Note: the PDK is modified. The flow below ran on IHP SG13G2 with a modified .lib file, in which the cells' delays, pin capacitances and power were randomly rescaled. The results are therefore not those of the original IHP SG13G2. The other PDK files (.lef, .gds, wire RC) are unchanged.

### config.mk
export PLATFORM = ihp-sg13g2
export DESIGN_NAME = load_store_unit
export DESIGN_NICKNAME = d
export VERILOG_FILES = /design/src/rtl/mips_mem_pkg.sv /design/src/rtl/lsu_align.sv /design/src/rtl/load_store_unit.sv
export SDC_FILE = /design/constraint.sdc
export NUM_CORES = 1
export LEC_CHECK = 0
export BUFFER_PORTS_ARGS = -buffer_cell sg13g2_buf_2
export CAP_MARGIN = 25
export CORE_MARGIN = 22
export CORE_UTILIZATION = 50
export DETAILED_ROUTE_END_ITERATION = 10
export GPL_TIMING_DRIVEN = 0
export LIB_FILES = /design/modified/sg13g2_stdcell_typ_1p20V_25C.lib
export PLACE_DENSITY = 0.79
export SYNTH_ARGS = -nofsm -noshare
export SYNTH_HDL_FRONTEND = slang
export SYNTH_SLANG_ARGS = --single-unit
### constraint.sdc
create_clock -name clk -period 1.1 [get_ports clk]
set_input_delay 0.22 -clock clk [delete_from_list [all_inputs] [get_ports clk]]
set_output_delay 0.22 -clock clk [all_outputs]
set_load 0.005 [all_outputs]
### src/rtl/mips_mem_pkg.sv
// Shared types and decode helpers for the data-memory load/store path.
// Pure definitions; no latency or flow control of its own.
package mips_mem_pkg;

    typedef enum logic [2:0] {
        LB  = 3'd0,
        LBU = 3'd1,
        LH  = 3'd2,
        LHU = 3'd3,
        LW  = 3'd4,
        SB  = 3'd5,
        SH  = 3'd6,
        SW  = 3'd7
    } mem_op_t;

    typedef enum logic [1:0] {
        IDLE      = 2'd0,
        ACCESS    = 2'd1,
        RMW_WRITE = 2'd2,
        RESP      = 2'd3
    } lsu_state_t;

    function automatic logic is_load(input mem_op_t op);
        return (op == LB) || (op == LBU) || (op == LH) || (op == LHU) || (op == LW);
    endfunction

    function automatic logic is_subword_store(input mem_op_t op);
        return (op == SB) || (op == SH);
    endfunction

    // Halves need an even byte offset, words need offset zero.
    function automatic logic is_misaligned(input mem_op_t op, input logic [1:0] off);
        logic bad;
        bad = 1'b0;
        if ((op == LH) || (op == LHU) || (op == SH)) bad = off[0];
        if ((op == LW) || (op == SW))                bad = (off != 2'b00);
        return bad;
    endfunction

endpackage

### src/rtl/lsu_align.sv
// Little-endian lane extract/extend for loads and lane merge for sub-word stores.
// Purely combinational, zero latency, no flow control.
module lsu_align
    import mips_mem_pkg::*;
(
    input  mem_op_t     op,
    input  logic [1:0]  byte_off,
    input  logic [31:0] word,
    input  logic [31:0] store_data,
    output logic [31:0] load_data,
    output logic [31:0] merged_word
);

    logic [7:0]  byte_sel;
    logic [15:0] half_sel;

    always_comb begin
        byte_sel = word[8*byte_off +: 8];
        half_sel = byte_off[1] ? word[31:16] : word[15:0];

        load_data = word;
        unique case (op)
            LB:      load_data = {{24{byte_sel[7]}}, byte_sel};
            LBU:     load_data = {24'h0, byte_sel};
            LH:      load_data = {{16{half_sel[15]}}, half_sel};
            LHU:     load_data = {16'h0, half_sel};
            default: load_data = word;
        endcase

        merged_word = store_data;
        if (op == SB) begin
            merged_word = word;
            merged_word[8*byte_off +: 8] = store_data[7:0];
        end else if (op == SH) begin
            merged_word = word;
            if (byte_off[1]) merged_word[31:16] = store_data[15:0];
            else             merged_word[15:0]  = store_data[15:0];
        end
    end

endmodule

### src/rtl/load_store_unit.sv
// Single-outstanding data-memory initiator: loads/SW respond at T+2, SB/SH (read-modify-write) at T+3, errors at T+1.
// req_ready is high only in IDLE; the one-cycle response pulse has no backpressure.
module load_store_unit
    import mips_mem_pkg::*;
#(
    parameter int MEM_WORDS = 256
) (
    input  logic        clk,
    input  logic        resetN,
    input  logic        req_valid,
    output logic        req_ready,
    input  mem_op_t     req_op,
    input  logic [31:0] req_addr,
    input  logic [31:0] req_wdata,
    output logic        resp_valid,
    output logic [31:0] resp_rdata,
    output logic        resp_err,
    output logic [31:0] mem_address,
    output logic [31:0] mem_wrData,
    output logic        MemRead,
    output logic        MemWrite,
    input  logic [31:0] mem_readData
);

    lsu_state_t  state, state_nx;
    mem_op_t     op_q;
    logic [31:0] addr_q;
    logic [31:0] wdata_q;
    logic [31:0] rdata_q;
    logic [31:0] merged_q;
    logic        err_q;

    logic        accept;
    logic        req_err;
    logic [31:0] load_data;
    logic [31:0] merged_word;

    assign accept  = req_valid && req_ready;
    assign req_err = is_misaligned(req_op, req_addr[1:0]) ||
                     ({2'b00, req_addr[31:2]} >= 32'(MEM_WORDS));

    // Address is held from acceptance, so it is stable across ACCESS and RMW_WRITE.
    assign mem_address = {2'b00, addr_q[31:2]};

    lsu_align u_align (
        .op          (op_q),
        .byte_off    (addr_q[1:0]),
        .word        (mem_readData),
        .store_data  (wdata_q),
        .load_data   (load_data),
        .merged_word (merged_word)
    );

    always_ff @(posedge clk or negedge resetN) begin
        if (!resetN) begin
            state    <= IDLE;
            op_q     <= LB;
            addr_q   <= 32'h0;
            wdata_q  <= 32'h0;
            rdata_q  <= 32'h0;
            merged_q <= 32'h0;
            err_q    <= 1'b0;
        end else begin
            state <= state_nx;
            if (accept) begin
                op_q    <= req_op;
                addr_q  <= req_addr;
                wdata_q <= req_wdata;
                err_q   <= req_err;
                rdata_q <= 32'h0;
            end
            if (state == ACCESS) begin
                if (is_load(op_q))          rdata_q  <= load_data;
                if (is_subword_store(op_q)) merged_q <= merged_word;
            end
        end
    end

    always_comb begin
        state_nx   = state;
        req_ready  = 1'b0;
        MemRead    = 1'b0;
        MemWrite   = 1'b0;
        mem_wrData = 32'h0;
        resp_valid = 1'b0;
        resp_rdata = 32'h0;
        resp_err   = 1'b0;

        unique case (state)
            IDLE: begin
                // Held low during reset even though state already sits in IDLE.
                req_ready = resetN;
                if (req_valid && resetN) state_nx = req_err ? RESP : ACCESS;
            end
            ACCESS: begin
                if (op_q == SW) begin
                    MemWrite   = 1'b1;
                    mem_wrData = wdata_q;
                    state_nx   = RESP;
                end else if (is_subword_store(op_q)) begin
                    MemRead  = 1'b1;
                    state_nx = RMW_WRITE;
                end else begin
                    MemRead  = 1'b1;
                    state_nx = RESP;
                end
            end
            RMW_WRITE: begin
                MemWrite   = 1'b1;
                mem_wrData = merged_q;
                state_nx   = RESP;
            end
            RESP: begin
                resp_valid = 1'b1;
                resp_err   = err_q;
                resp_rdata = err_q ? 32'h0 : rdata_q;
                state_nx   = IDLE;
            end
            default: state_nx = IDLE;
        endcase
    end

endmodule

### ihp-sg13g2_excerpts/config.mk
# Excerpt of ihp-sg13g2/config.mk
# A value set with ?= is a default, which the design's own settings replace.
export DONT_USE_CELLS += \
sg13g2_lgcp_1 \
sg13g2_sighold \
sg13g2_slgcp_1 \
sg13g2_dfrbp_2
export MIN_ROUTING_LAYER    ?= Metal2
export MAX_ROUTING_LAYER    ?= Metal5
### ihp-sg13g2_excerpts/tech.lef
# Excerpt of ihp-sg13g2/lef/sg13g2_tech.lef
LAYER Metal1
  TYPE ROUTING ;
  DIRECTION HORIZONTAL ;
  PITCH 0.42 ;
  WIDTH 0.16 ;
END Metal1
LAYER Metal2
  TYPE ROUTING ;
  DIRECTION VERTICAL ;
  PITCH 0.48 ;
  WIDTH 0.20 ;
END Metal2
LAYER Metal3
  TYPE ROUTING ;
  DIRECTION HORIZONTAL ;
  PITCH 0.42 ;
  WIDTH 0.20 ;
END Metal3
LAYER Metal4
  TYPE ROUTING ;
  DIRECTION VERTICAL ;
  PITCH 0.48 ;
  WIDTH 0.20 ;
END Metal4
LAYER Metal5
  TYPE ROUTING ;
  DIRECTION HORIZONTAL ;
  PITCH 0.42 ;
  WIDTH 0.20 ;
END Metal5
# Excerpt of ihp-sg13g2/lef/sg13g2_stdcell.lef
SITE CoreSite
  CLASS CORE ;
  SIZE 0.48 BY 3.78 ;
END CoreSite
### ihp-sg13g2_excerpts/setRC.tcl
# Excerpt of ihp-sg13g2/setRC.tcl
# Resistance in kohm and capacitance in pF, per um of wire. Final timing uses extracted values instead.
set_layer_rc -layer Metal2 -resistance 2.53519E-03 -capacitance 1.69121E-04
set_layer_rc -layer Metal3 -resistance 1.54329E-03 -capacitance 1.82832E-04
set_layer_rc -layer Metal4 -resistance 6.31424E-04 -capacitance 1.66454E-04
set_layer_rc -layer Metal5 -resistance 6.84051E-04 -capacitance 8.57431E-05
set_wire_rc -signal -resistance 2.07259E-03 -capacitance 1.73072E-04
set_wire_rc -clock -resistance 2.48603E-03 -capacitance 1.44812E-04
### ihp-sg13g2_excerpts/modified/cells.lib
/* modified .lib (not the original values) */
/* An excerpt, not the whole library; the values are the modified ones that the flow read. It holds,
   for a selection of cell families, the type with the most instances after synthesis of run 1. It
   also covers part of the worst setup path after layout of run 1. Some of that path's arcs have
   their delay table, with only the index points near the path's slews and loads. Of an arc's
   conditions, only those that set its delay on the path are kept. Further tables are examples, with
   their first few index points only. Other cells, attributes and tables are omitted. */
/* /design/modified/sg13g2_stdcell_typ_1p20V_25C.lib (modified) */
library (sg13g2_stdcell_typ_1p20V_25C) {
  delay_model : table_lookup;
  capacitive_load_unit (1,pf);
  leakage_power_unit : "1pW";
  time_unit : "1ns";
  voltage_unit : "1V";
  nom_voltage : 1.2;
  power_lut_template (POWER_7x7ds1) {
    variable_1 : input_transition_time;
    variable_2 : total_output_net_capacitance;
  }
  lu_table_template (TIMING_DELAY_7x7ds1) {
    variable_1 : input_net_transition;
    variable_2 : total_output_net_capacitance;
  }
  power_lut_template (passive_POWER_7x1ds1) {
    variable_1 : input_transition_time;
  }
  cell (sg13g2_a22oi_1) {
    area : 10.8486;
    cell_leakage_power : 49.9914;
    pin (Y) {
      direction : "output";
      function : "!((A1*A2)+(B1*B2))";
      timing () {
        related_pin : "B2";
        timing_sense : negative_unate;
        timing_type : combinational;
        when : "(A1 * !A2)";
        cell_fall (TIMING_DELAY_7x7ds1) {
          index_1 ("0.0186, 0.0966");
          index_2 ("0.001, 0.0234");
          values ( \
            "0.0446375, 0.165775", \
            "0.0772069, 0.219841" \
          );
        }
      }
      internal_power () {
        related_pin : "B2";
        rise_power (POWER_7x7ds1) {
          index_1 ("0.0186, 0.0966, 0.174");
          index_2 ("0.001, 0.0234");
          values ( \
            "0.00276063, 0.00302131", \
            "0.00247813, 0.00278008", \
            "0.00253404, 0.00275938" \
          );
        }
      }
    }
    pin (A1) {
      direction : "input";
      capacitance : 0.00406573;
    }
    pin (A2) {
      direction : "input";
      capacitance : 0.00405535;
    }
    pin (B1) {
      direction : "input";
      capacitance : 0.00397961;
    }
    pin (B2) {
      direction : "input";
      capacitance : 0.00395016;
    }
  }
  cell (sg13g2_and2_1) {
    area : 9.072;
    cell_leakage_power : 74.3094;
    pin (X) {
      direction : "output";
      function : "(A*B)";
    }
    pin (A) {
      direction : "input";
      capacitance : 0.00305107;
    }
    pin (B) {
      direction : "input";
      capacitance : 0.00304334;
    }
  }
  cell (sg13g2_and4_1) {
    area : 14.5152;
    pin (X) {
      direction : "output";
      function : "(A*B*C*D)";
      timing () {
        related_pin : "D";
        timing_sense : positive_unate;
        timing_type : combinational;
        cell_rise (TIMING_DELAY_7x7ds1) {
          index_1 ("0.0186, 0.0966, 0.174");
          index_2 ("0.001, 0.0234, 0.039");
          values ( \
            "0.168999, 0.269243, 0.324331", \
            "0.202819, 0.303526, 0.35846", \
            "0.227658, 0.329631, 0.384551" \
          );
        }
      }
    }
    pin (A) {
      direction : "input";
      capacitance : 0.00284372;
    }
    pin (B) {
      direction : "input";
      capacitance : 0.00299495;
    }
    pin (C) {
      direction : "input";
      capacitance : 0.00298943;
    }
    pin (D) {
      direction : "input";
      capacitance : 0.00299898;
    }
  }
  cell (sg13g2_buf_1) {
    area : 7.2576;
    cell_leakage_power : 71.7061;
    pin (X) {
      direction : "output";
      function : "A";
    }
    pin (A) {
      direction : "input";
      capacitance : 0.00291977;
    }
  }
  cell (sg13g2_buf_2) {
    area : 9.072;
    pin (X) {
      direction : "output";
      function : "A";
      timing () {
        related_pin : "A";
        timing_sense : positive_unate;
        timing_type : combinational;
        cell_rise (TIMING_DELAY_7x7ds1) {
          index_1 ("0.0186, 0.0966");
          index_2 ("0.001, 0.0468");
          values ( \
            "0.0403692, 0.0908654", \
            "0.067326, 0.118601" \
          );
        }
      }
    }
    pin (A) {
      direction : "input";
      capacitance : 0.00337885;
    }
  }
  cell (sg13g2_buf_4) {
    area : 14.5152;
    pin (X) {
      direction : "output";
      function : "A";
      timing () {
        related_pin : "A";
        timing_sense : positive_unate;
        timing_type : combinational;
        cell_rise (TIMING_DELAY_7x7ds1) {
          index_1 ("0.0186, 0.0966");
          index_2 ("0.001, 0.0936");
          values ( \
            "0.0510211, 0.10546", \
            "0.0810446, 0.136335" \
          );
        }
      }
    }
    pin (A) {
      direction : "input";
      capacitance : 0.00477577;
    }
  }
  cell (sg13g2_dfrbpq_1) {
    area : 48.9888;
    cell_leakage_power : 382.887;
    pin (Q) {
      direction : "output";
      function : "IQ";
    }
    pin (CLK) {
      direction : "input";
      capacitance : 0.00310204;
      internal_power () {
        rise_power (passive_POWER_7x1ds1) {
          index_1 ("0.0186, 0.0966");
          values ( \
            "0.00762229, 0.00735574" \
          );
        }
      }
    }
    pin (D) {
      direction : "input";
      capacitance : 0.00158997;
    }
    pin (RESET_B) {
      direction : "input";
      capacitance : 0.00569706;
    }
    ff (IQ,IQN) {
      clear : "RESET_B'";
      clocked_on : "CLK";
      next_state : "D";
    }
  }
  cell (sg13g2_dfrbpq_2) {
    area : 50.8032;
    pin (Q) {
      direction : "output";
      function : "IQ";
      timing () {
        related_pin : "CLK";
        timing_sense : non_unate;
        timing_type : rising_edge;
        cell_rise (TIMING_DELAY_7x7ds1) {
          index_1 ("0.0186, 0.0966");
          index_2 ("0.001, 0.0468, 0.078");
          values ( \
            "0.216048, 0.308626, 0.364817", \
            "0.264486, 0.357053, 0.413201" \
          );
        }
      }
    }
    pin (CLK) {
      direction : "input";
      capacitance : 0.00311255;
    }
    pin (D) {
      direction : "input";
      capacitance : 0.00159407;
    }
    pin (RESET_B) {
      direction : "input";
      capacitance : 0.00574641;
    }
    ff (IQ,IQN) {
      clear : "RESET_B'";
      clocked_on : "CLK";
      next_state : "D";
    }
  }
  cell (sg13g2_inv_1) {
    area : 5.4432;
    cell_leakage_power : 29.6115;
    pin (Y) {
      direction : "output";
      function : "!(A)";
      timing () {
        related_pin : "A";
        timing_sense : negative_unate;
        timing_type : combinational;
        cell_rise (TIMING_DELAY_7x7ds1) {
          index_1 ("0.0966, 0.174");
          index_2 ("0.001, 0.0234");
          values ( \
            "0.0450117, 0.143938", \
            "0.055889, 0.181964" \
          );
        }
      }
    }
    pin (A) {
      direction : "input";
      capacitance : 0.00275275;
    }
  }
  cell (sg13g2_mux2_1) {
    area : 18.144;
    cell_leakage_power : 120.706;
    pin (X) {
      direction : "output";
      function : "(!S*A0)+(S*A1)";
      timing () {
        related_pin : "A0";
        timing_sense : positive_unate;
        timing_type : combinational;
        cell_rise (TIMING_DELAY_7x7ds1) {
          index_1 ("0.0186, 0.0966");
          index_2 ("0.001, 0.0234, 0.039");
          values ( \
            "0.0800954, 0.151691, 0.196694", \
            "0.1161, 0.188033, 0.233133" \
          );
        }
      }
      internal_power () {
        related_pin : "S";
        rise_power (POWER_7x7ds1) {
          index_1 ("0.0186, 0.0966, 0.174");
          index_2 ("0.001, 0.0234, 0.039");
          values ( \
            "0.00671681, 0.00699845, 0.0070188", \
            "0.00664922, 0.00691658, 0.0069598", \
            "0.00662613, 0.0068411, 0.00688668" \
          );
        }
      }
    }
    pin (A0) {
      direction : "input";
      capacitance : 0.0030308;
    }
    pin (A1) {
      direction : "input";
      capacitance : 0.00314422;
    }
    pin (S) {
      direction : "input";
      capacitance : 0.00550484;
    }
  }
  cell (sg13g2_nand2_1) {
    area : 7.2576;
    cell_leakage_power : 52.8096;
    pin (Y) {
      direction : "output";
      function : "!(A*B)";
      timing () {
        related_pin : "A";
        timing_sense : negative_unate;
        timing_type : combinational;
        cell_rise (TIMING_DELAY_7x7ds1) {
          index_1 ("0.0186, 0.0966, 0.174");
          index_2 ("0.001, 0.0234");
          values ( \
            "0.0174929, 0.0668824", \
            "0.0336533, 0.099725", \
            "0.0417181, 0.125747" \
          );
        }
      }
    }
    pin (A) {
      direction : "input";
      capacitance : 0.00274163;
    }
    pin (B) {
      direction : "input";
      capacitance : 0.00282921;
    }
  }
  cell (sg13g2_nor2b_1) {
    area : 9.072;
    cell_leakage_power : 87.2729;
    pin (Y) {
      direction : "output";
      function : "!(A+!B_N)";
      timing () {
        related_pin : "A";
        timing_sense : negative_unate;
        timing_type : combinational;
        cell_rise (TIMING_DELAY_7x7ds1) {
          index_1 ("0.0186, 0.0966, 0.174");
          index_2 ("0.001, 0.0234");
          values ( \
            "0.028964, 0.137832", \
            "0.0477684, 0.166755", \
            "0.0579054, 0.194178" \
          );
        }
      }
    }
    pin (A) {
      direction : "input";
      capacitance : 0.00385899;
    }
    pin (B_N) {
      direction : "input";
      capacitance : 0.00299103;
    }
  }
  cell (sg13g2_o21ai_1) {
    area : 9.072;
    cell_leakage_power : 72.1848;
    pin (Y) {
      direction : "output";
      function : "!((A1+A2)*B1)";
      timing () {
        related_pin : "A1";
        timing_sense : negative_unate;
        timing_type : combinational;
        cell_rise (TIMING_DELAY_7x7ds1) {
          index_1 ("0.0186, 0.0966");
          index_2 ("0.001, 0.0234");
          values ( \
            "0.0501311, 0.16772", \
            "0.0715112, 0.192024" \
          );
        }
      }
    }
    pin (A1) {
      direction : "input";
      capacitance : 0.00313554;
    }
    pin (A2) {
      direction : "input";
      capacitance : 0.00310676;
    }
    pin (B1) {
      direction : "input";
      capacitance : 0.00298496;
    }
  }
  cell (sg13g2_or3_1) {
    area : 12.7008;
    cell_leakage_power : 70.7153;
    pin (X) {
      direction : "output";
      function : "(A+B+C)";
      timing () {
        related_pin : "A";
        timing_sense : positive_unate;
        timing_type : combinational;
        cell_rise (TIMING_DELAY_7x7ds1) {
          index_1 ("0.0186, 0.0966, 0.174");
          index_2 ("0.001, 0.0234");
          values ( \
            "0.071012, 0.145417", \
            "0.115986, 0.190825", \
            "0.146563, 0.222603" \
          );
        }
      }
    }
    pin (A) {
      direction : "input";
      capacitance : 0.00321685;
    }
    pin (B) {
      direction : "input";
      capacitance : 0.00313426;
    }
    pin (C) {
      direction : "input";
      capacitance : 0.00297982;
    }
  }
  cell (sg13g2_tielo) {
    area : 7.2576;
    cell_leakage_power : 28.3455;
    pin (L_LO) {
      direction : "output";
      function : "0";
    }
  }
  cell (sg13g2_xor2_1) {
    area : 14.5152;
    cell_leakage_power : 64.686;
    pin (X) {
      direction : "output";
      function : "(A^B)";
      timing () {
        related_pin : "A";
        timing_sense : non_unate;
        timing_type : combinational;
        cell_rise (TIMING_DELAY_7x7ds1) {
          index_1 ("0.0186, 0.0966");
          index_2 ("0.001, 0.0234, 0.039");
          values ( \
            "0.0792804, 0.2574, 0.379395", \
            "0.117908, 0.302085, 0.424476" \
          );
        }
      }
    }
    pin (A) {
      direction : "input";
      capacitance : 0.00586018;
    }
    pin (B) {
      direction : "input";
      capacitance : 0.00523832;
    }
  }
}
# results with the modified .lib
* Cells and area after synthesis of run 1, for the excerpt's cell types
Instances and area:
- mux2_1 | number 143, total area 2594.6 um2
- dfrbpq_1 | number 134, total area 6564.5 um2
- a22oi_1 | number 95, total area 1030.6 um2
- nand2_1 | number 81, total area 587.9 um2
- buf_1 | number 72, total area 522.5 um2
- inv_1 | number 62, total area 337.5 um2
- and2_1 | number 41, total area 372.0 um2
- buf_2 | number 22, total area 199.6 um2
- nor2b_1 | number 12, total area 108.9 um2
- o21ai_1 | number 12, total area 108.9 um2
- or3_1 | number 8, total area 101.6 um2
- buf_4 | number 3, total area 43.5 um2
- and4_1 | number 1, total area 14.5 um2
- xor2_1 | number 1, total area 14.5 um2
- tielo | number 1, total area 7.3 um2
- types not in the excerpt (16) | number 99, total area 1124.9 um2
- all cells | number 787, total area 13733.2 um2

* Worst setup path after layout of run 1, arc by arc
Extracted parasitics: loads include the wires, and delays are computed at the effective capacitance, not at the whole load.
Start of the path: path kind register -> output, launch clock arrival 0.2775 ns
Arcs:
- dfrbpq_2 | timing arc CLK -> Q, edge in and out rise -> rise, wire delay to the input 0.0000 ns, slew at the input 0.0156 ns, output load 0.0117 pF, cell delay 0.2358 ns, output arrival 0.5133 ns
- buf_2 | timing arc A -> X, edge in and out rise -> rise, wire delay to the input 0.0001 ns, slew at the input 0.0486 ns, output load 0.0174 pF, cell delay 0.0688 ns, output arrival 0.5822 ns
- buf_8 | timing arc A -> X, edge in and out rise -> rise, wire delay to the input 0.0002 ns, slew at the input 0.0333 ns, output load 0.0406 pF, cell delay 0.0564 ns, output arrival 0.6388 ns
- and4_1 | timing arc D -> X, edge in and out rise -> rise, wire delay to the input 0.0001 ns, slew at the input 0.0237 ns, output load 0.0058 pF, cell delay 0.1926 ns, output arrival 0.8314 ns
- buf_4 | timing arc A -> X, edge in and out rise -> rise, wire delay to the input 0.0000 ns, slew at the input 0.0585 ns, output load 0.0618 pF, cell delay 0.1014 ns, output arrival 0.9328 ns
- buf_8 | timing arc A -> X, edge in and out rise -> rise, wire delay to the input 0.0012 ns, slew at the input 0.0552 ns, output load 0.0378 pF, cell delay 0.0632 ns, output arrival 0.9973 ns
- buf_16 | timing arc A -> X, edge in and out rise -> rise, wire delay to the input 0.0006 ns, slew at the input 0.0234 ns, output load 0.0500 pF, cell delay 0.0489 ns, output arrival 1.0468 ns
- a22oi_1 | timing arc B2 -> Y, edge in and out rise -> fall, wire delay to the input 0.0003 ns, slew at the input 0.0186 ns, output load 0.0107 pF, cell delay 0.0968 ns, output arrival 1.1439 ns
- inv_1 | timing arc A -> Y, edge in and out fall -> rise, wire delay to the input 0.0002 ns, slew at the input 0.1276 ns, output load 0.0078 pF, cell delay 0.0828 ns, output arrival 1.2269 ns
- buf_2 | timing arc A -> X, edge in and out rise -> rise, wire delay to the input 0.0001 ns, slew at the input 0.0650 ns, output load 0.0111 pF, cell delay 0.0676 ns, output arrival 1.2945 ns
At the end point: arrival time 1.2947 ns, data required time 0.8800 ns, path slack -0.4147 ns

# results with the modified .lib
==> results.json, run 1 <==
{
  "outcome": "finished, violations left",
  "violations": "max-fanout violations, negative setup slack",
  "ys_seq_area_frac": 0.478,
  "slew_viol_final": 0,
  "dr.pass1.iters": 5,
  "cp.depth": 9,
  "dr.first_iter.drc_count": 737,
  "synth.distinct_cells": 31,
  "synth_area_per_cell_sq_um": 17.5,
  "finClkSkew_ns": 0.00791,
  "core_area_sq_mm": 0.0269,
  "htreeDepth": 5,
  "synth_top_cell_by_area": "dfrbpq_1",
  "grt_setup_unrepaired": "yes",
  "synth.area.top_cells": "dfrbpq_1 (48%), mux2_1 (19%), a22oi_1 (7.5%)",
  "ys_ff_latch": 134,
  "areaGrowthSynthToFinish_pct": 50.9,
  "place_congestion": 0.614,
  "r2r_setup_slack_ns": -0.37,
  "cp_max_fo": 8,
  "grt.total_usage": 0.132,
  "syn_area_sq_mm": 0.0137,
  "cts_sinks": 134,
  "nFillCells": 958,
  "path_cells": "buf_2, buf_8, and4_1, buf_4, buf_8, buf_16, a22oi_1, inv_1, buf_2",
  "cts_tree": "built",
  "r2r_end": "rdata_q[9]$_DFF_PN0_",
  "min_from": "req_op[2]",
  "holdPathStages": 3,
  "hold_violations": 0,
  "start_kind": "flop",
  "yosysWarnings": 1,
  "die-area_sq_mm": 0.0440,
  "cts_hold_buf": 0,
  "vias": 8149,
  "grt-ovfl-total": 0,
  "arrival_ns": 1.29,
  "drv_fanout": 1,
  "die_w_microns": 210,
  "p_per_area_mw_per_mm2": 1140,
  "clk_latency_ns": 0.29,
  "vdd_drop_max_mv": 45.3,
  "placementRows": 43,
  "max_freq_mhz": 660,
  "tightest_slew_ns": 0.311,
  "cts_buffer_depth": 3,
  "critical-path-top-delay-family": "buffers and inverters",
  "setup_tns_ns": -39.79,
  "fin_hold_ws_ns": 0.127,
  "cp_slowest_stage_delay_ns": 0.24,
  "initial_utilization": 0.510,
  "wl_per_cell_microns": 38.2,
  "worstPathRequired_ns": 0.88,
  "worst-path-buf-inv": 7,
  "hold_class": "in -> reg",
  "grt_pass1_vias": 7927,
  "dp_hpwl_mm": 31.0,
  "cts.clk_slew.worst_paths_ns": 0.02,
  "fin_crit_ns": 1.51,
  "setup_viol": 133,
  "taps": 0,
  "wl_mm": 45.7,
  "r2r-start": "op_q[1]$_DFFE_PN0P_",
  "setup_slack_ns": -0.415,
  "viasPerCell": 6.82,
  "worst-r2r-cell-count": 12,
  "nets": 1291,
  "ios": 203,
  "cp-end-kind": "output port",
  "grt_start_max_net_pins": 17,
  "drive_above_1_share": 0.365,
  "antenna_found_initial": 0,
  "grt_pass1_wl_mm": 64.4,
  "die_h_microns": 210,
  "power.leakage_nw": 363,
  "syn_inst": 787,
  "portBuffers": 200,
  "path_class": "reg -> out",
  "max-slew-margin-rel": 0.876,
  "numCtsBuffers": 49,
  "diodes": 0,
  "cts_root_buf": "buf_8",
  "min_to": "op_q[2]$_DFFE_PN0P_",
  "drc": 0,
  "yosysTopAreaCellShare": 0.478,
  "max_cap_violations": 0,
  "ant_nets": 0,
  "finalCritPeriodShare": 1.38,
  "critical_path.slowest_cell": "dfrbpq_2"
}
## synthesized netlist by cell type, drive strengths merged
| master | instances |
|---|---|
| inv | 62 |
| a221oi | 20 |
| nand4 | 1 |
| and2 | 41 |
| nand3 | 7 |
| or2 | 2 |
| and3 | 1 |
| nand3b | 9 |
| a22oi | 95 |
| xor2 | 1 |
| nor3 | 9 |
| a21o | 6 |
| nor4 | 6 |
| nand2 | 81 |
| nor2b | 13 |
| dfrbpq | 134 |
| mux2 | 144 |
| nor2 | 4 |
| nand2b | 5 |
| tielo | 1 |
| and4 | 1 |
| a21oi | 25 |
| or3 | 8 |
| buf | 99 |
| o21ai | 12 |
## cells by family (layout without fill, tap and decap cells)
| family | count (synthesis) | in the layout | share of synthesized area |
|---|---|---|---|
| DFF | 134 | 134 | 0.478 |
| buffers and inverters | 161 | 567 | 0.0838 |
| muxes | 144 | 144 | 0.190 |
| and+or+nand+nor | 188 | 188 | 0.119 |
| other | 1 | 2 | 0.000528 |
| xor gates and xnor gates | 1 | 1 | 0.00106 |
| AOI/OAI and AO/OA | 158 | 158 | 0.127 |
## worst max path at each step
stage | slack, ns | end | start
floorplan | -0.06 | rdata_q[21]$_DFF_PN0_ | addr_q[1]$_DFFE_PN0P_
global placement | -1.40 | wdata_q[2]$_DFFE_PN0P_ | resetN
detailed placement | -0.85 | wdata_q[5]$_DFFE_PN0P_ | resetN
CTS | -0.42 | mem_wrData[11] | state[0]$_DFFE_PN0P_
global route | -0.48 | mem_wrData[6] | op_q[2]$_DFFE_PN0P_
finish | -0.41 | mem_wrData[11] | op_q[2]$_DFFE_PN0P_
## state kept, by name (all words and copies together), names as in the netlist
| signal | count |
|---|---|
| wdata_q | 32 |
| err_q | 1 |
| addr_q | 32 |
| merged_q | 32 |
| rdata_q | 32 |
| op_q | 3 |
| state | 2 |
## repair_timing
item | 4_1_cts | 5_1_grt
resized for setup | 280 | 43
setup buffers | 64 | 17
pin swaps | 72 | 40
cloned | 0 | 0
endpoints found under the setup margin | 201 | 192
## power breakdown
part	switching, mW	internal, mW
clock network	2.10	2.91
logic	5.46	4.95
registers	1.29	6.89
total	8.85	14.8
## layout by cell type, fill, tap and decap left out, types with 4 or more instances in the layout
master	count
nand2b_1	4
buf_4	25
dfrbpq_1	127
buf_2	239
a21o_1	6
buf_8	78
a221oi_1	20
buf_16	55
nand2_1	76
nor3_1	8
nor2b_2	5
mux2_1	143
buf_1	107
nor4_1	6
nand3_1	7
a22oi_1	95
nand3b_1	9
o21ai_1	12
a21oi_1	10
and2_1	40
inv_1	62
a21oi_2	15
or3_1	8
nor2b_1	8
nand2_2	5
dfrbpq_2	7
## worst register-to-register path, stage delays in order, from the launching register on
cell and delay (ns):
dfrbpq_2 0.23, buf_2 0.07, buf_8 0.05, buf_1 0.06, buf_8 0.06, buf_16 0.05
o21ai_1 0.10, nand2_2 0.09, buf_8 0.07, buf_8 0.06, buf_16 0.05, a221oi_1 0.19
a22oi_1 0.21
## area by class of cell
class | count | area (sq um) | share of cell area
tie cells | 2 | 14.5 | 0.000700
clock inverters | 1 | 5.44 | 0.000263
clock buffers | 55 | 1560 | 0.0752
inverters | 62 | 343 | 0.0165
flip-flops and latches | 134 | 6580 | 0.317
repair buffers | 355 | 4620 | 0.223
plain buffers | 94 | 1460 | 0.0704
multi-input cells | 491 | 6140 | 0.296
## routing by layer
metal / share of wire / global-route usage / wire (microns) / up-vias
Metal4: 0.11 / 0.0151 / 5140 / 6
Metal3: 0.44 / 0.209 / 20100 / 660
Metal2: 0.45 / 0.319 / 20400 / 3813
Metal5: 0.00059 / 0 / 27 / -
Metal1: - / - / - / 3670
## through the flow
stage | std cells | setup slack (ns) | total power [mW] | util | cell area [sq um]
after floorplan | 788 | -0.0596 | 12.5 | - | 13800
after global placement | 988 | -1.40 | 14.7 | 0.579 | 15600
after detailed placement | 1065 | -0.849 | 15.3 | 0.600 | 16100
after CTS | 1180 | -0.418 | 22.5 | 0.755 | 20300
after global routing | 1194 | -0.477 | 24.6 | 0.770 | 20700
final | 1194 | -0.415 | 23.6 | 0.770 | 20700
Power figures use the tool's default switching activity.
==> run 2: changes to the inputs <==
ABC_AREA = 1   (was default)
CORE_UTILIZATION = 51   (was 50)
# results with the modified .lib
==> run 2 against run 1 <==
Compared with the run above: fmax is 7.5% higher; final area is 3.3% higher; die area is 6.9% higher; clock skew is 0.011 ns higher; wire length is 5.9% higher; cell count is 32% higher; power is 1.8% lower; global-route usage is 0.40 points lower; via count is 18% higher; register-to-register slack better by 0.06 ns; synthesized cell count is 50% higher; the run still ends with max-fanout violations, negative setup slack unresolved; highest routed layer unchanged; sequential power is 5.5% lower; largest cell class is now multi-input combinational cells; critical endpoint is now merged_q[7]$_DFFE_PN0P_.
==> results.json, run 2 <==
{
  "violations": "max-fanout violations, negative setup slack",
  "switching_power_mw": 9.16,
  "synth_area_per_cell_sq_um": 12.9,
  "place_congestion": 0.597,
  "wl_mm": 48.4,
  "critical-path-top-delay-family": "buffers and inverters",
  "nets": 1671,
  "finalCritPeriodShare": 1.28,
  "min_to": "wdata_q[31]$_DFFE_PN0P_",
  "numCtsBuffers": 49,
  "dp.cells": 1470,
  "cts_root_buf": "buf_8",
  "layout_common_cells": "nand2_1 (420), buf_2 (236), o21ai_1 (174)",
  "vias": 9600,
  "synth.distinct_cells": 25,
  "cts.clk_slew.worst_paths_ns": 0.02,
  "cts_buffer_depth": 3,
  "dr.pass1.iters": 4,
  "power_mw": 23.2,
  "hold_violations": 0,
  "outcome": "finished, violations left",
  "critical_path.slowest_cell": "dfrbpq_2",
  "cts_hold_buf": 0,
  "path_cells": "buf_8, buf_1, buf_8, buf_8, buf_8, buf_8, o21ai_1, buf_1, nor3_2, nand2_2, buf_8, inv_16, buf_8, buf_8, nand3_1, nand2_1",
  "max-slew-margin-rel": 0.904,
  "drv_fanout": 1,
  "vdd_drop_max_mv": 50.6,
  "taps": 0,
  "grt_pass1_wl_mm": 67.3,
  "synth_top_cell_by_area": "dfrbpq_1",
  "syn_area_sq_mm": 0.0152,
  "worst-r2r-cell-count": 16,
  "power.leakage_nw": 405,
  "grt_setup_unrepaired": "yes",
  "fin_hold_ws_ns": 0.0692,
  "ios": 203,
  "drc": 0,
  "wl_per_cell_microns": 30.7,
  "cts_sinks": 134,
  "areaGrowthSynthToFinish_pct": 40.5,
  "syn_inst": 1182,
  "grt-ovfl-total": 0,
  "start_kind": "flop",
  "dpl_worst_slack_ns": -0.866,
  "yosysTopAreaCellShare": 0.431,
  "fin_cells": 1573,
  "cp-end-kind": "flop",
  "max_freq_mhz": 710,
  "swShare": 0.395,
  "fin_util": 0.730,
  "clk_latency_ns": 0.29,
  "arrival_ns": 1.53,
  "r2r_setup_slack_ns": -0.31,
  "cts_tree": "built",
  "hold_class": "in -> reg",
  "die_w_microns": 217,
  "portBuffers": 200,
  "yosysMostFrequentCell": "nand2_1",
  "placementRows": 45,
  "htreeDepth": 5,
  "ys_ff_latch": 134,
  "slew_viol_final": 0,
  "worst-path-buf-inv": 11,
  "drive_above_1_share": 0.320,
  "cp_max_fo": 8,
  "ant_nets": 0,
  "r2r-start": "op_q[1]$_DFFE_PN0P_",
  "die-area_sq_mm": 0.0470,
  "mostFrequentLayoutCell": "nand2_1",
  "wl_metal4_mm": 4.85,
  "min_from": "req_wdata[31]",
  "wl_metal3_mm": 21.3,
  "diodes": 0,
  "ys_seq_area_frac": 0.431,
  "setup_viol": 194,
  "initial_utilization": 0.520,
  "comb_power_share": 0.448,
  "core_area_sq_mm": 0.0293,
  "path_class": "reg -> reg",
  "tightest_slew_ns": 0.242,
  "grt_pass1_vias": 9035,
  "holdPathStages": 3,
  "ys_top_cells_by_count": "nand2_1 (445), o21ai_1 (174), dfrbpq_1 (134)",
  "max_cap_violations": 0,
  "p_per_area_mw_per_mm2": 1080,
  "power.clock.fraction": 0.218,
  "worstPathRequired_ns": 1.22,
  "cp_slowest_stage_delay_ns": 0.25,
  "grt_start_max_net_pins": 17,
  "setup_slack_ns": -0.309,
  "metal2Wirelength_mm": 22.1,
  "fin_crit_ns": 1.41,
  "grt.total_usage": 0.128,
  "cp.depth": 16,
  "dr.first_iter.drc_count": 861,
  "power_frac_seq": 0.334,
  "finClkSkew_ns": 0.0192,
  "antenna_found_initial": 0,
  "synthFlopType": "dfrbpq_1",
  "die_h_microns": 217,
  "viasPerCell": 6.10,
  "r2r_end": "merged_q[7]$_DFFE_PN0P_",
  "p_int_mw": 14.0,
  "synth.area.top_cells": "dfrbpq_1 (43%), nand2_1 (21%), o21ai_1 (10%)",
  "critPathMostFrequentCell": "buf_8",
  "yosysWarnings": 1,
  "dp_hpwl_mm": 36.0
}
run 2: cell count changes after synthesis, moves of 20 or more:
cell and change:
nand2_1 +364, o21ai_1 +162, a21oi_1 -23, nor2_1 +41, nand3_1 +83, inv_1 +38
mux2_1 -143, a221oi_1 -20, and2_1 -40, a22oi_1 -95
run 2: final cells by class:
type                            instances  area [sq um]
Buffer                                 99          1540
Tie cell                                2          14.5
Inverter                              113           757
Timing Repair Buffer                  339          3980
Fill cell                            1296          7910
Clock buffer                           55          1560
Sequential cell                       134          6580
Multi-Input combinational cell        831          6970
run 2: what timing repair did:
action                                  CTS  global route
resized for setup                       146           159
endpoints found under the setup margin  199           189
pin swaps                                17            37
gates cloned                              0             0
setup buffers                            27            31
run 2: how the worst max path moves through the flow:
stage | start | to | slack [ns]
finish | op_q[1]$_DFFE_PN0P_ | merged_q[7]$_DFFE_PN0P_ | -0.31
global route | op_q[1]$_DFFE_PN0P_ | merged_q[26]$_DFFE_PN0P_ | -0.38
CTS | op_q[1]$_DFFE_PN0P_ | mem_wrData[2] | -0.27
detailed placement | resetN | wdata_q[11]$_DFFE_PN0P_ | -0.87
global placement | resetN | wdata_q[9]$_DFFE_PN0P_ | -1.05
floorplan | op_q[1]$_DFFE_PN0P_ | merged_q[15]$_DFFE_PN0P_ | 0.13
run 2: per-stage QoR:
step,setup TNS (ns),area (sq um)
2_1_floorplan,0,15200
3_3_place_gp,-203.99,17100
3_5_place_dp,-82.16,17700
4_1_cts,-19.99,20100
5_1_grt,-38.63,21400
6_report,-26.99,21400
run 2: worst register-to-register path: cells and delay by family, from the launching register on:
| family | cells | stage delay (ns) |
|---|---|---|
| buffers and inverters | 11 | 0.60 |
| AND/OR/NAND/NOR | 4 | 0.32 |
| flip-flops | 1 | 0.25 |
| AO/OA/AOI/OAI | 1 | 0.06 |
run 2: power by group through the flow:
stage | Clock, mW | Combinational (mW) | Sequential (mW)
finish | 5.06 | 10.4 | 7.73
global placement | 0 | 7.69 | 7.62
global route | 5.32 | 11.3 | 7.88
floorplan | 0 | 5.39 | 7.33
detailed placement | 0 | 8.25 | 7.65
CTS | 5.04 | 8.87 | 7.66
run 2: metal layers:
layer,track usage,vias to the layer above,share of wire
Metal5,0,-,0.0023
Metal4,0.0148,21,0.10
Metal3,0.209,596,0.44
Metal2,0.301,4392,0.46
Metal1,-,4591,-
run 2: kinds of logic (layout without fill, tap and decap cells):
group / count (synthesis) / after routing / share of synthesized area
AO/OA/AOI/OAI: 175 / 175 / 0.104
buffers and inverters: 216 / 606 / 0.125
flip-flops: 134 / 134 / 0.431
other: 1 / 2 / 0.000476
AND/OR/NAND/NOR: 656 / 656 / 0.340
==> run 3: changes to the inputs <==
ABC_AREA = 0   (was 1)
CORE_UTILIZATION = 40   (was 51)
PLACE_DENSITY = 0.65   (was 0.79)
# results with the modified .lib
==> run 3 against run 2 <==
Compared with the run above: the run still ends with max-fanout violations, negative setup slack unresolved; non-clock buffer count up 36; via count down 18%; die area up 12%; cell count down 23%; critical path depth down 7; first-iteration DRC count down 40%; sequential cell count unchanged; clock power about the same; count of clock-buffer cells in the layout unchanged; critical path type is now reg -> out.
==> results.json, run 3 (same netlist as run 1, synthesis figures left out) <==
{
  "viasPerCell": 6.44,
  "place_area_sq_mm": 0.0161,
  "tightest_slew_ns": 0.301,
  "vdd_drop_max_mv": 38.3,
  "dr.first_iter.drc_count": 516,
  "cts_buffer_depth": 3,
  "fin_cells": 1218,
  "areaGrowthSynthToFinish_pct": 57.1,
  "grt_start_max_net_pins": 17,
  "taps": 0,
  "nFillCells": 1536,
  "nets": 1316,
  "die_w_microns": 229,
  "portBuffers": 200,
  "power.clock.fraction": 0.216,
  "power_frac_seq": 0.347,
  "cp-end-kind": "output port",
  "hold_class": "in -> reg",
  "die_h_microns": 229,
  "drc": 0,
  "ant_nets": 0,
  "die-area_sq_mm": 0.0526,
  "dr.pass1.iters": 5,
  "grt_pass1_wl_mm": 61.9,
  "comb_power_share": 0.438,
  "dp.cells": 1066,
  "ios": 203,
  "finalCritPeriodShare": 1.42,
  "worstPathRequired_ns": 0.88,
  "numCtsBuffers": 49,
  "power.leakage_nw": 542,
  "cp_max_fo": 8,
  "initial_utilization": 0.410,
  "vias": 7842,
  "drive_above_1_share": 0.385,
  "antenna_found_initial": 0,
  "setup_tns_ns": -38.90,
  "cts.clk_slew.worst_paths_ns": 0.02,
  "dp_hpwl_mm": 32.4,
  "clk_latency_ns": 0.29,
  "max_freq_mhz": 640,
  "setup_slack_ns": -0.462,
  "grt_setup_unrepaired": "yes",
  "cts_tree": "built",
  "setup_viol": 190,
  "path_class": "reg -> out",
  "wl_mm": 45.4,
  "grt_pass1_vias": 7795,
  "layout_common_cells": "buf_2 (244), mux2_1 (143), dfrbpq_1 (127)",
  "htreeDepth": 5,
  "fin_hold_ws_ns": 0.123,
  "slew_viol_final": 0,
  "diodes": 0,
  "fin_crit_ns": 1.56,
  "final_design_area_no_fill_sq_mm": 0.0216,
  "grt.total_usage": 0.109,
  "cts_sinks": 134,
  "outcome": "finished, violations left",
  "place_congestion": 0.584,
  "drv_fanout": 1,
  "placementRows": 48,
  "p_per_area_mw_per_mm2": 1090,
  "arrival_ns": 1.34,
  "cts_root_buf": "buf_8",
  "power_mw": 23.6,
  "wl_per_cell_microns": 37.2,
  "core_area_sq_mm": 0.0335,
  "max-slew-margin-rel": 0.880,
  "grt-ovfl-total": 0,
  "cts_hold_buf": 0,
  "max_cap_violations": 0,
  "hold_violations": 0,
  "p_int_mw": 14.8,
  "start_kind": "flop",
  "finClkSkew_ns": 0.0101,
  "swShare": 0.372,
  "switching_power_mw": 8.76,
  "violations": "max-fanout violations, negative setup slack",
  "mostFrequentLayoutCell": "buf_2"
}
run 3: path summary, 6_finish.rpt:
check	slack [ns]	to	startpoint	cells past startpoint
worst max-delay path	-0.46	mem_wrData[7]	op_q[1]$_DFFE_PN0P_	9
worst min-delay path	0.12	addr_q[2]$_DFFE_PN0P_	req_addr[2]	2
worst max register to register	-0.30	merged_q[24]$_DFFE_PN0P_	op_q[1]$_DFFE_PN0P_	13
worst min register to register	0.37	rdata_q[9]$_DFF_PN0_	rdata_q[9]$_DFF_PN0_	2
max in group asynchronous	0.29	wdata_q[10]$_DFFE_PN0P_	resetN	4
min in group asynchronous	0.29	wdata_q[6]$_DFFE_PN0P_	resetN	2
run 3: layout make-up:
cell class	count	area [sq um]	area share
repair buffers	378	5230	0.242
clock buffers	55	1560	0.0722
flip-flops and latches	134	6580	0.305
plain buffers	96	1690	0.0781
tie cells	2	14.5	0.000672
multi-input cells	491	6180	0.286
inverters	62	339	0.0157
run 3: per-stage QoR:
step / util / setup slack, ns
final: 0.644 / -0.462
after global routing: 0.644 / -0.529
after CTS: 0.605 / -0.439
after detailed placement: 0.482 / -1.02
after global placement: 0.465 / -1.46
after floorplan: - / -0.0596
run 3: per-layer routing:
layer / vias to the layer above / part of all wire / wire, microns / global-route usage
Metal3: 454 / 0.45 / 20500 / 0.179
Metal4: 15 / 0.079 / 3570 / 0.00841
Metal5: - / 0.0023 / 106 / 0.000467
Metal2: 3661 / 0.47 / 21200 / 0.255
Metal1: 3712 / - / - / -
run 3: worst max-delay path, cell delays in order, from the launching register on:
cell and delay [ns]:
dfrbpq_2 0.24, buf_2 0.07, buf_8 0.05, and4_1 0.24
buf_8 0.09, buf_16 0.05, buf_16 0.05, a22oi_1 0.12
inv_1 0.08, buf_2 0.07
run 3: power groups by stage:
stage                     registers [mW]  clock network (mW)  logic [mW]
after detailed placement            8.11                   0        7.19
final                               8.16                5.08        10.3
after CTS                           8.12                5.05        9.29
after global routing                8.36                5.34        11.0
after global placement              8.09                   0        6.73
after floorplan                     7.65                   0        4.82
run 3: repair_timing:
action / 4_1_cts / 5_1_grt
cloned: 0 / 0
setup buffers: 66 / 42
endpoints found under the setup margin: 201 / 198
pin swaps: 77 / 38
gates resized for setup: 296 / 94
